### src/rtl/doc_loader.sv
// doc_loader
// Receive-side document loader. Deserialises an 8N1 UART stream, waits for a
// start-of-document byte, writes the 300 payload bytes into a 20x15 document
// memory as internal text code (ASCII - 0x20), then expects an end byte.
//
// Ports:
//   clk         system clock
//   reset       asynchronous, active-high reset
//   RsRx        UART serial input, idle high, asynchronous to clk
//   enable      load armed; low discards all traffic and aborts a load
//   write_en    one-cycle document memory write strobe
//   write_addr  {1'b0, y[3:0], x[4:0]} of the entry being written
//   write_data  internal text code
//   busy        high from accepted start byte until completion or abort
//   done        one-cycle pulse on a valid end byte
//   error       one-cycle pulse on an aborted load
//   error_code  last abort cause (0 none, 1 framing, 2 bad terminator)
//
// Build option: define DOC_LOADER_CLAMP_EN to write 8'h00 (space) for payload
// bytes outside printable ASCII 0x20..0x7E.
//
// Loader FSM
//   state  | meaning
//   L_IDLE | clear position, wait for enable
//   L_WACK | armed, waiting for the start byte
//   L_DATA | writing payload bytes, advancing {y, x}
//   L_WEOF | payload complete, waiting for the end byte
// Receiver FSM
//   state   | meaning
//   R_IDLE  | line idle, waiting for a low level
//   R_START | half-bit delay to the middle of the start bit
//   R_DATA  | sampling 8 data bits, LSB first
//   R_STOP  | sampling the stop bit
//   R_WAIT  | after a framing error, waiting for the line to return high

module doc_loader #(
    parameter int         CLKS_PER_BIT = 434,
    parameter logic [7:0] SIGACK       = 8'hCC,
    parameter logic [7:0] SIGEOF       = 8'hDD
) (
    input  logic       clk,
    input  logic       reset,
    input  logic       RsRx,
    input  logic       enable,
    output logic       write_en,
    output logic [9:0] write_addr,
    output logic [7:0] write_data,
    output logic       busy,
    output logic       done,
    output logic       error,
    output logic [1:0] error_code
);

    localparam int CW = $clog2(CLKS_PER_BIT + 1);
    localparam logic [CW-1:0] BIT_LOAD  = CW'(CLKS_PER_BIT - 1);
    localparam logic [CW-1:0] HALF_LOAD = CW'(CLKS_PER_BIT / 2 - 1);

    localparam logic [2:0] R_IDLE  = 3'd0;
    localparam logic [2:0] R_START = 3'd1;
    localparam logic [2:0] R_DATA  = 3'd2;
    localparam logic [2:0] R_STOP  = 3'd3;
    localparam logic [2:0] R_WAIT  = 3'd4;

    localparam logic [1:0] L_IDLE = 2'd0;
    localparam logic [1:0] L_WACK = 2'd1;
    localparam logic [1:0] L_DATA = 2'd2;
    localparam logic [1:0] L_WEOF = 2'd3;

    logic          r_rx_meta;
    logic          r_rx_s;
    logic [2:0]    r_rx_state;
    logic [CW-1:0] r_clk_cnt;
    logic [2:0]    r_bit_idx;
    logic [7:0]    r_rx_shift;
    logic          r_byte_valid;
    logic          r_frame_err;

    logic [1:0]    r_ld_state;
    logic [4:0]    r_x;
    logic [3:0]    r_y;
    logic          r_write_en;
    logic [9:0]    r_write_addr;
    logic [7:0]    r_write_data;
    logic          r_busy;
    logic          r_done;
    logic          r_error;
    logic [1:0]    r_error_code;

    logic [7:0]    w_text;

    // Synchroniser resets to the idle-high level so that leaving reset never
    // looks like a start edge; a fresh falling edge is required.
    always_ff @(posedge clk or posedge reset) begin
        if (reset) begin
            r_rx_meta <= 1'b1;
            r_rx_s    <= 1'b1;
        end else begin
            r_rx_meta <= RsRx;
            r_rx_s    <= r_rx_meta;
        end
    end

    always_ff @(posedge clk or posedge reset) begin
        if (reset) begin
            r_rx_state   <= R_IDLE;
            r_clk_cnt    <= '0;
            r_bit_idx    <= '0;
            r_rx_shift   <= '0;
            r_byte_valid <= 1'b0;
            r_frame_err  <= 1'b0;
        end else begin
            r_byte_valid <= 1'b0;
            r_frame_err  <= 1'b0;
            case (r_rx_state)
                R_IDLE: begin
                    if (!r_rx_s) begin
                        r_clk_cnt  <= HALF_LOAD;
                        r_rx_state <= R_START;
                    end
                end
                R_START: begin
                    if (r_clk_cnt == '0) begin
                        if (!r_rx_s) begin
                            r_clk_cnt  <= BIT_LOAD;
                            r_bit_idx  <= '0;
                            r_rx_state <= R_DATA;
                        end else begin
                            r_rx_state <= R_IDLE;
                        end
                    end else begin
                        r_clk_cnt <= r_clk_cnt - CW'(1);
                    end
                end
                R_DATA: begin
                    if (r_clk_cnt == '0) begin
                        r_rx_shift <= {r_rx_s, r_rx_shift[7:1]};
                        r_clk_cnt  <= BIT_LOAD;
                        if (r_bit_idx == 3'd7) begin
                            r_rx_state <= R_STOP;
                        end else begin
                            r_bit_idx <= r_bit_idx + 3'd1;
                        end
                    end else begin
                        r_clk_cnt <= r_clk_cnt - CW'(1);
                    end
                end
                R_STOP: begin
                    if (r_clk_cnt == '0) begin
                        if (r_rx_s) begin
                            r_byte_valid <= 1'b1;
                            r_rx_state   <= R_IDLE;
                        end else begin
                            r_frame_err <= 1'b1;
                            r_rx_state  <= R_WAIT;
                        end
                    end else begin
                        r_clk_cnt <= r_clk_cnt - CW'(1);
                    end
                end
                R_WAIT: begin
                    if (r_rx_s) begin
                        r_rx_state <= R_IDLE;
                    end
                end
                default: r_rx_state <= R_IDLE;
            endcase
        end
    end

`ifdef DOC_LOADER_CLAMP_EN
    always_comb begin
        w_text = r_rx_shift - 8'h20;
        if (r_rx_shift < 8'h20 || r_rx_shift > 8'h7E) begin
            w_text = 8'h00;
        end
    end
`else
    always_comb begin
        w_text = r_rx_shift - 8'h20;
    end
`endif

    always_ff @(posedge clk or posedge reset) begin
        if (reset) begin
            r_ld_state   <= L_IDLE;
            r_x          <= '0;
            r_y          <= '0;
            r_write_en   <= 1'b0;
            r_write_addr <= '0;
            r_write_data <= '0;
            r_busy       <= 1'b0;
            r_done       <= 1'b0;
            r_error      <= 1'b0;
            r_error_code <= 2'd0;
        end else begin
            r_write_en <= 1'b0;
            r_done     <= 1'b0;
            r_error    <= 1'b0;
            // Disarming takes priority over everything, including a byte
            // completing in the same cycle: that byte is dropped.
            if (!enable) begin
                r_ld_state <= L_IDLE;
                r_x        <= '0;
                r_y        <= '0;
                r_busy     <= 1'b0;
            end else begin
                case (r_ld_state)
                    L_IDLE: begin
                        r_x        <= '0;
                        r_y        <= '0;
                        r_busy     <= 1'b0;
                        r_ld_state <= L_WACK;
                    end
                    L_WACK: begin
                        if (r_byte_valid && r_rx_shift == SIGACK) begin
                            r_busy       <= 1'b1;
                            r_error_code <= 2'd0;
                            r_ld_state   <= L_DATA;
                        end
                    end
                    L_DATA: begin
                        if (r_frame_err) begin
                            r_error      <= 1'b1;
                            r_error_code <= 2'd1;
                            r_busy       <= 1'b0;
                            r_ld_state   <= L_IDLE;
                        end else if (r_byte_valid) begin
                            r_write_en   <= 1'b1;
                            r_write_addr <= {1'b0, r_y, r_x};
                            r_write_data <= w_text;
                            if (r_x == 5'd19) begin
                                r_x <= '0;
                                if (r_y == 4'd14) begin
                                    r_ld_state <= L_WEOF;
                                end else begin
                                    r_y <= r_y + 4'd1;
                                end
                            end else begin
                                r_x <= r_x + 5'd1;
                            end
                        end
                    end
                    L_WEOF: begin
                        if (r_frame_err) begin
                            r_error      <= 1'b1;
                            r_error_code <= 2'd1;
                            r_busy       <= 1'b0;
                            r_ld_state   <= L_IDLE;
                        end else if (r_byte_valid) begin
                            if (r_rx_shift == SIGEOF) begin
                                r_done <= 1'b1;
                            end else begin
                                r_error      <= 1'b1;
                                r_error_code <= 2'd2;
                            end
                            r_busy     <= 1'b0;
                            r_ld_state <= L_IDLE;
                        end
                    end
                    default: r_ld_state <= L_IDLE;
                endcase
            end
        end
    end

    assign write_en   = r_write_en;
    assign write_addr = r_write_addr;
    assign write_data = r_write_data;
    assign busy       = r_busy;
    assign done       = r_done;
    assign error      = r_error;
    assign error_code = r_error_code;

endmodule
### config.mk
export PLATFORM = ihp-sg13g2
export DESIGN_NAME = doc_loader
export DESIGN_NICKNAME = d
export VERILOG_FILES = /design/src/rtl/doc_loader.sv
export SDC_FILE = /design/constraint.sdc
export NUM_CORES = 1
export LEC_CHECK = 0
export BUFFER_PORTS_ARGS = -buffer_cell sg13g2_buf_1
export CORE_UTILIZATION = 28
export DETAILED_ROUTE_END_ITERATION = 8
export PLACE_DENSITY = 0.44
export SYNTH_ARGS = -nofsm -noshare
export SYNTH_HDL_FRONTEND = slang
export SYNTH_SLANG_ARGS = --single-unit
### constraint.sdc
create_clock -name clk -period 2.2 [get_ports clk]
set_clock_uncertainty 0.1 [all_clocks]
set_input_delay 0.11 -clock clk [delete_from_list [all_inputs] [get_ports clk]]
set_output_delay 0.11 -clock clk [all_outputs]
set_load 0.02 [all_outputs]
# Word level (Yosys, flattened, before mapping)
# Index checks and enable logic that the tools add are counted.
totals:
  regBits: 61
  in_bits: 4
  word_cells: 151
  out_inout_bits: 24
classes:
  n_reduce_logical: 17
  n_mux: 73
  n_bitwise: 1
  add_sub_neg: 5
  n_eq_ne: 37
op_table:
  columns: ["op", "count"]
  rows:
  - ["two-way mux 9 bit", 5]
  - ["one-hot mux 9 bit (4 select lines)", 1]
  - ["two-way mux 3 bit", 11]
  - ["two-way mux 2 bit", 14]
  - ["inequality test 3 bit, second input constant", 9]
  - ["two-way mux 1 bit", 25]
  - ["inequality test 2 bit, second input constant", 11]
  - ["two-way mux 4 bit", 5]
  - ["two-way mux 5 bit", 4]
  - ["equality test 8 bit, second input constant", 2]
  - ["inequality test 4 bit, second input constant", 4]
  - ["one-hot mux 3 bit (5 select lines)", 1]
  - ["AND reduction 5 bit", 3]
  - ["AND reduction 6 bit", 2]
  - ["one-hot mux 5 bit (2 select lines)", 1]
  - ["zero test 9 bit", 1]
  - ["subtractor 9 x 1 -> 9 bit, second input constant", 1]
  - ["one-hot mux 2 bit (4 select lines)", 1]
  - ["one-hot mux 4 bit (2 select lines)", 1]
  - ["AND reduction 4 bit", 2]
  - ["subtractor 8 x 6 -> 8 bit, second input constant", 1]
  - ["equality test 3 x 2 -> 1 bit, second input constant", 2]
  - ["equality test 3 bit, second input constant", 2]
  - ["one-hot mux 2 bit (3 select lines)", 1]
  - ["other kinds (21)", 23]

# Longest topological paths before layout
# Gate-level depths: netlist of run 1.
depth:
  ltp_word: 7
  mapped_depth: 8

# Worst setup path before layout of run 1
# Ideal clock, no wire load.
synth_path:
  path_kind: "reg-to-reg"
  from: "register r_clk_cnt[0]"
  to: "register r_clk_cnt[8]"
  setup_ns: 0.119
  path_stages_with_launch: 6
  n_path_buf: 0
  t_arrival_ns: 0.937
  period_less_slack_ns: 1.156
  required_time_ns: 1.981
  path_slack_ns: 1.044
  cell_sequence: "dfrbpq_1 -> or4_2 -> nor4_2 -> nand3b_1 -> and3_1 -> or2_1"
synth_via:
  elab_chain_len: 3
  word_cells_on_any_way: 9
synth_rtl:
  columns: ["item", "line", "rtl"]
  rows:
  - ["from (decl)", "72", "logic [CW-1:0] r_clk_cnt;"]
  - ["from (signal assigned)", "131", "r_clk_cnt <= r_clk_cnt - CW'(1);"]
  - ["from (signal assigned)", "144", "r_clk_cnt <= r_clk_cnt - CW'(1);"]
  - ["from (signal assigned)", "157", "r_clk_cnt <= r_clk_cnt - CW'(1);"]
  - ["subtractor 9 x 1 -> 9 bit or zero test 9 bit (tied branches)", null, null]
  - ["two-way mux 9 bit (tied with other cells)", "148", "if (r_clk_cnt == '0) begin"]
  - ["one-hot mux 9 bit (4 select lines) or AND reduction 4 bit (tied branches)", null, null]
# Several ways; a longest one is shown, not always the timed one. The select of a mux whose other input is x is not followed.
# A chain may end at the register's enable or synchronous reset.

# Worst setup path in the final report of run 1
layout_path:
  from: "register r_clk_cnt[0]"
  to: "register r_rx_shift[1]"
layout_via:
  elab_chain_len: 2
layout_rtl:
  columns: ["item", "line", "rtl"]
  rows:
  - ["zero test 9 bit", "135", "if (r_clk_cnt == '0) begin"]
  - ["AND reduction 2 bit (no source line)", null, null]
  - ["to (signal assigned)", "136", "r_rx_shift <= {r_rx_s, r_rx_shift[7:1]};"]
  - ["to (decl)", "74", "logic [7:0] r_rx_shift;"]
# No other way between the ends.

==> out/qor.yml, run 1 <==
die:
  floorplan.initialDensity_pct: 28.5
  core_um2: 18700
  n_tap_cell: 0
  die_h_um: 173
  io_pins: 28
  die_width_um: 173
  die-area_um2: 30000
  placementRows: 36
power_and_ir_drop:
  peakVddDrop_mv: 3.85
  p_leak_nw: 825
  p_per_area_nw_per_um2: 492
sta:
  slew-limit-headroom_pct: 86.3
  final_hold_viol_count: 0
  drv_fanout: 1
  rsz0062_at_grt: "false"
  finalCritPeriodShare_pct: 67.6
  fin_ws_ps: 713
  max_clock_freq_mhz: 673
  final_max_slew_viol_count: 0
  tns_ps: 0
  worst_pin_slew_ps: 343
  setup_viol: 0
  min_period_ps: 1490
critical_path:
  path_class: "reg -> reg"
  crit_chain: "nor4_2 > and3_1 > buf_1 > nand2_2 > buf_1 > mux2_1"
  cp-end-kind: "flop"
  r2r_cells: 6
  r2r_setup_slack_ps: 710
  slowest_delay_ps: 240
  reg2reg_from: "r_clk_cnt[0]"
  path_max_fanout: 8
  cp.required_ps: 2310
  critPathSlowestCell: "nor4_2"
  crit_top_cell: "buf_1"
  reg2reg_to: "r_rx_shift[1]"
  cp-start-kind: "flop"
  cp.arrival_ps: 1600
layout:
  drive_above_1_share_pct: 7.23
  fin_nets: 349
  syn2layout_area_growth_pct: 11.1
  final_util_pct: 31.6
  diodes: 0
grt:
  metal2_usage_pct: 10.3
  grtUsageTotal_pct: 4.25
  antenna_found_initial: 0
  grt_pass1_wl_mm: 14.5
  grt_pass1_vias: 2337
  busiest_layer: "Metal2"
  grt_start_max_net_pins: 17
  metal3_usage_pct: 7.01
  metal4_usage_pct: 0
  overflow: 0
clocking:
  clock_latency_ps: 330
  cts.sinks: 61
  cts_resized: 0
  clk_pin_slew_worst_paths_ps: 30
  cts_buffers: 17
  h-tree-depth: 4
  cts_tree: "done"
  clockRootBuffer: "buf_4"
  clock_path_buffers: 2
routing:
  drt-vias-per-instance: 6.36
  num_vias: 2199
  drtIter0Drc: 100
  drc: 0
  routedWlPerCell_um: 25.6
  drt_pass1_iterations: 4
  ant_nets: 0
  wl_mm: 8.87
run_status:
  violations: "max-fanout violations"
  status: "finished, violations left"
synthesis:
  netlist_area_um2: 5340
  syn-num-nets: 296
  yosysTopAreaCell: "dfrbpq_1"
  yosysTopAreaCellShare_pct: 55.9
  synth_flop_cell: "dfrbpq_1"
  synth_cell_types: 33
  ys_seq_area_share_pct: 55.9
  ys_warn_count: 1
  synthTopCellsByArea: "dfrbpq_1, o21ai_1, mux2_1"
  synth_seq_cells: 61
  avgSynthCellArea_um2: 18.3
  synthCells: 292
place:
  place_congestion: 0.454
  dp_hpwl_mm: 6.60
  numPortBuffers: 26
  pre_cts_ws_ps: 705
job:
  cap_violations: 0
hold_path:
  worst_hold_path_type: "in -> async"
## kinds of logic after synthesis
kind of cell	Yosys count	share of synthesized area (%)
simple gates	104	18.1
buf+inv	28	4.86
xor+xnor	3	0.815
other cells	1	0.136
compound gates	77	14.0
flops	61	55.9
mux	18	6.11
## synthesized netlist by cell type (4+ instances only)
| library cell | instances |
|---|---|
| a21oi_1 | 19 |
| buf_1 | 4 |
| nand4_1 | 5 |
| nor2_1 | 16 |
| buf_8 | 4 |
| a21o_1 | 8 |
| nor2b_1 | 8 |
| nor3_1 | 7 |
| a22oi_1 | 6 |
| mux2_1 | 18 |
| inv_1 | 15 |
| nand2b_1 | 5 |
| or3_1 | 5 |
| or2_1 | 7 |
| nand3_1 | 11 |
| nand2_1 | 21 |
| o21ai_1 | 42 |
| and2_1 | 6 |
| dfrbpq_1 | 61 |
| nand3b_1 | 4 |
## cell usage in the layout, fill, tap and decap left out, drive strengths merged
master,netlist,routed
a221oi,2,2
or3,5,5
nor2b,8,8
or4,1,1
dlygate4sd3,0,2
xnor2,1,1
inv,16,19
nand3,11,11
a21oi,19,19
dfrbpq,61,61
xor2,2,2
and2,6,6
o21ai,42,42
nand2b,5,5
and3,3,3
or2,8,8
mux2,18,18
a22oi,6,6
buf,12,61
nand3b,4,4
nand2,22,22
nor4,2,2
nor2,17,17
a21o,8,8
nand4,5,5
tielo,1,1
nor3,7,7
## layer usage
layer	routed length [um]	part of all wire, %
Metal2	4830	54
Metal3	3950	45
Metal4	94	1.1
Metal5	0	0
## how the worst max path moves through the flow
stage	from	end	slack (ps)
finish	r_clk_cnt[0]	r_rx_shift[1]	710
global route	r_clk_cnt[0]	r_rx_shift[1]	600
CTS	r_clk_cnt[0]	r_rx_shift[1]	700
detailed placement	r_clk_cnt[0]	r_rx_shift[1]	710
global placement	r_clk_cnt[0]	r_rx_shift[5]	740
floorplan	reset	busy	710
## area by class of cell
cell class              count  area [um2]
flip-flops and latches     61        2990
repair buffers             46         354
multi-input cells         202        2090
inverters                  16        88.9
clock inverters             3        16.3
tie cells                   1        7.26
clock buffers              17         392
fillers                  1237       12800
## flip-flops by register name (all words and copies together) (netlist names), 2 cells and up
| register | count |
|---|---|
| r_clk_cnt | 9 |
| write_addr | 9 |
| r_rx_shift | 8 |
| write_data | 8 |
| r_x | 5 |
| r_y | 4 |
| r_bit_idx | 3 |
| r_rx_state | 3 |
| error_code | 2 |
| r_ld_state | 2 |
## through the flow
| stage | cells | instance area (um2) | hold WS, ps | power [mW] |
|---|---|---|---|---|
| after global routing | 346 | 5930 | 40.2 | 3.05 |
| after global placement | 324 | 5490 | 86.4 | 2.07 |
| after CTS | 346 | 5930 | 29.8 | 2.95 |
| final | 346 | 5930 | 20.7 | 2.92 |
| after detailed placement | 324 | 5490 | 88.4 | 2.06 |
| after floorplan | 292 | 5340 | 60.8 | 2.00 |
## critical path: cells and delay by family, from the launching register on
kind,cells,cell delay (ps)
buffers and inverters,2,350
DFF,1,220
muxes,1,170
and+or+nand+nor,3,540
## report_power, final
| part | internal, mW | switching, mW |
|---|---|---|
| Clock | 0.550 | 0.315 |
| Sequential | 1.66 | 0.0729 |
| Combinational | 0.126 | 0.195 |
| Total | 2.33 | 0.583 |
## timing repair
item / CTS / global route
hold buffers: 2 / 0
hold endpoints to repair: 2 / 0
setup buffers: 0 / 0
Note: power is estimated with default switching activity, not from simulation.
==> inputs of run 2 (changes only) <==
==> constraint.sdc (replaced) <==
create_clock -name clk -period 1.5 [get_ports clk]
set_clock_uncertainty 0.1 [all_clocks]
set_input_delay 0.075 -clock clk [delete_from_list [all_inputs] [get_ports clk]]
set_output_delay 0.075 -clock clk [all_outputs]
set_load 0.02 [all_outputs]
==> run 2 against run 1 <==
Against the previous run: largest cell class unchanged; wire length is 1.1% higher; fmax increased by 12%; total power increased by 47%; core utilization grew 0.29 points; first-iteration DRC count up 36%; the flow still finishes with violations (max-fanout violations); hold slack improved by 72 ps; largest power group unchanged; via count rose by 0.77%.
==> out/qor.yml, run 2 (synthesized netlist as in run 1, its figures left out) <==
place:
  place_congestion: 0.455  # +0.40%
  pre_cts_ws_ps: 195  # -511 ps
  post_dp_cell_area_um2: 5530  # +0.69%
  dp_hpwl_mm: 6.64  # +0.59%
  numPortBuffers: 26  # unchanged
die:
  die_h_um: 173  # unchanged
  die_width_um: 173  # unchanged
  io_pins: 28  # unchanged
  core_um2: 18700  # unchanged
  n_tap_cell: 0  # unchanged
  die-area_um2: 30000  # unchanged
  floorplan.initialDensity_pct: 28.5  # unchanged
  placementRows: 36  # unchanged
clocking:
  clock_path_buffers: 2  # unchanged
  cts_buffers: 17  # unchanged
  clockRootBuffer: "buf_4"
  h-tree-depth: 4  # unchanged
  cts.sinks: 61  # unchanged
  clock_latency_ps: 330  # about the same
  postCtsSetupBuffers: 0  # unchanged
  clk_pin_slew_worst_paths_ps: 30  # about the same
  cts_tree: "done"
power_and_ir_drop:
  combPwrFrac_pct: 11.0  # about the same
  peakVddDrop_mv: 4.37  # +13%
  p_switching_mw: 0.854  # +47%
  switching_share_pct: 20.0  # -0.024 points
  seqPwrFrac_pct: 59.4  # about the same
  power_frac_clock_pct: 29.6  # about the same
  p_leak_nw: 824  # -0.16%
  p_per_area_nw_per_um2: 715  # +45%
  total_power_mw: 4.28  # +47%
  internal_power_mw: 3.42  # +47%
routing:
  drt-vias-per-instance: 6.31  # -0.66%
  drc: 0  # unchanged
  routedWlPerCell_um: 25.6  # -0.31%
  wl_mm: 8.97  # +1.1%
  num_vias: 2216  # +0.77%
  drtIter0Drc: 136  # +36%
  drt_pass1_iterations: 4  # unchanged
  ant_nets: 0  # unchanged
grt:
  grt_pass1_vias: 2351  # +0.60%
  antenna_found_initial: 0  # unchanged
  overflow: 0  # unchanged
  metal2_usage_pct: 10.5  # +0.15 points
  metal3_usage_pct: 7.03  # +0.011 points
  metal4_usage_pct: 0  # unchanged
  grt_start_max_net_pins: 17  # unchanged
  grtUsageTotal_pct: 4.28  # +0.036 points
  grt_pass1_wl_mm: 14.7  # +0.89%
  busiest_layer: "Metal2"
sta:
  slew-limit-headroom_pct: 86.6  # +0.25 points
  final_hold_viol_count: 0  # unchanged
  finalCritPeriodShare_pct: 88.6  # +21 points
  final_max_slew_viol_count: 0  # unchanged
  max_clock_freq_mhz: 752  # +12%
  worst_pin_slew_ps: 337  # -6.30 ps
  setup_viol: 0  # unchanged
  min_period_ps: 1330  # -158 ps
  rsz0062_at_grt: "false"
  fin_ws_ps: 171  # -542 ps
  drv_fanout: 1  # unchanged
  tns_ps: 0  # unchanged
hold_path:
  worst_hold_path_type: "reg -> reg"
critical_path:
  cp-end-kind: "flop"
  cp-start-kind: "flop"
  cp.required_ps: 1610  # -700 ps
  path_max_fanout: 6  # -2
  path_class: "reg -> reg"
  cp.arrival_ps: 1440  # -160 ps
layout:
  drive_above_1_share_pct: 7.69  # +0.47 points
  diodes: 0  # unchanged
  syn2layout_area_growth_pct: 12.1
  final_cell_mix: "dfrbpq_1, buf_1, o21ai_1"
  final_area_um2: 5990  # +0.92%
  fin_nets: 354  # +1.4%
  n_fill_cell: 1235  # -0.16%
  layout_commonest_cell: "dfrbpq_1"
  final_util_pct: 31.9  # +0.29 points
run_status:
  violations: "max-fanout violations"
  status: "finished, violations left"
job:
  cap_violations: 0  # unchanged
## run 2: changes by cell type in the layout (fill, tap and decap cells not counted), sizes merged
cell,before,now
buf,61,65
dlygate4sd3,2,3
## run 2: cell type report
class / instances / area [um2] / area share, %
sequential: 61 / 2990 / 49.9
inverter: 16 / 88.9 / 1.48
timing repair buffer: 51 / 408 / 6.82
clock inverter: 3 / 16.3 / 0.273
clock buffer: 17 / 392 / 6.55
multi-input combinational: 202 / 2090 / 34.8
tie: 1 / 7.26 / 0.121
## run 2: metrics by stage
stage | hold slack, ps | instances
2_1_floorplan | 25.8 | 292
4_1_cts | 92.8 | 351
6_report | 92.6 | 351
3_5_place_dp | 84.2 | 328
5_1_grt | 94.3 | 351
3_3_place_gp | 84.6 | 328
## run 2: per-layer routing
layer	routed length, um	vias to the layer above	part of all wire, %
Metal5	0	-	0
Metal1	-	1182	-
Metal2	4850	1015	54
Metal3	4020	19	45
Metal4	108	0	1.2
## run 2: path summary, 6_finish.rpt
kind,from,end,slack (ps),depth (start not counted)
worst max-delay path,r_clk_cnt[0],r_bit_idx[1],170,6
worst min-delay path,r_rx_meta,r_rx_s,90,0
worst max register to register,r_clk_cnt[0],r_bit_idx[1],170,6
worst min register to register,r_rx_meta,r_rx_s,90,0
max in group asynchronous,reset,r_rx_shift[3],560,5
min in group asynchronous,reset,r_clk_cnt[2],280,3
## run 2: power groups by stage
stage	Clock [mW]	Sequential, mW	Combinational (mW)
2_1_floorplan	0	2.54	0.386
3_3_place_gp	0	2.56	0.470
3_5_place_dp	0	2.57	0.465
4_1_cts	1.31	2.54	0.477
5_1_grt	1.37	2.56	0.544
6_report	1.27	2.54	0.472
## run 2: repair_timing
item | CTS | global route
setup endpoints to repair | 0 | 0
hold buffers | 3 | 0
hold endpoints to repair | 3 | 0
gates resized for setup | 0 | 0
## run 2: critical path: stages (launching register included)
cell and delay (ps):
dfrbpq_1 210, nor4_2 240, and3_1 250, buf_1 150, nand3b_1 100, a21oi_1 90, a21o_1 80
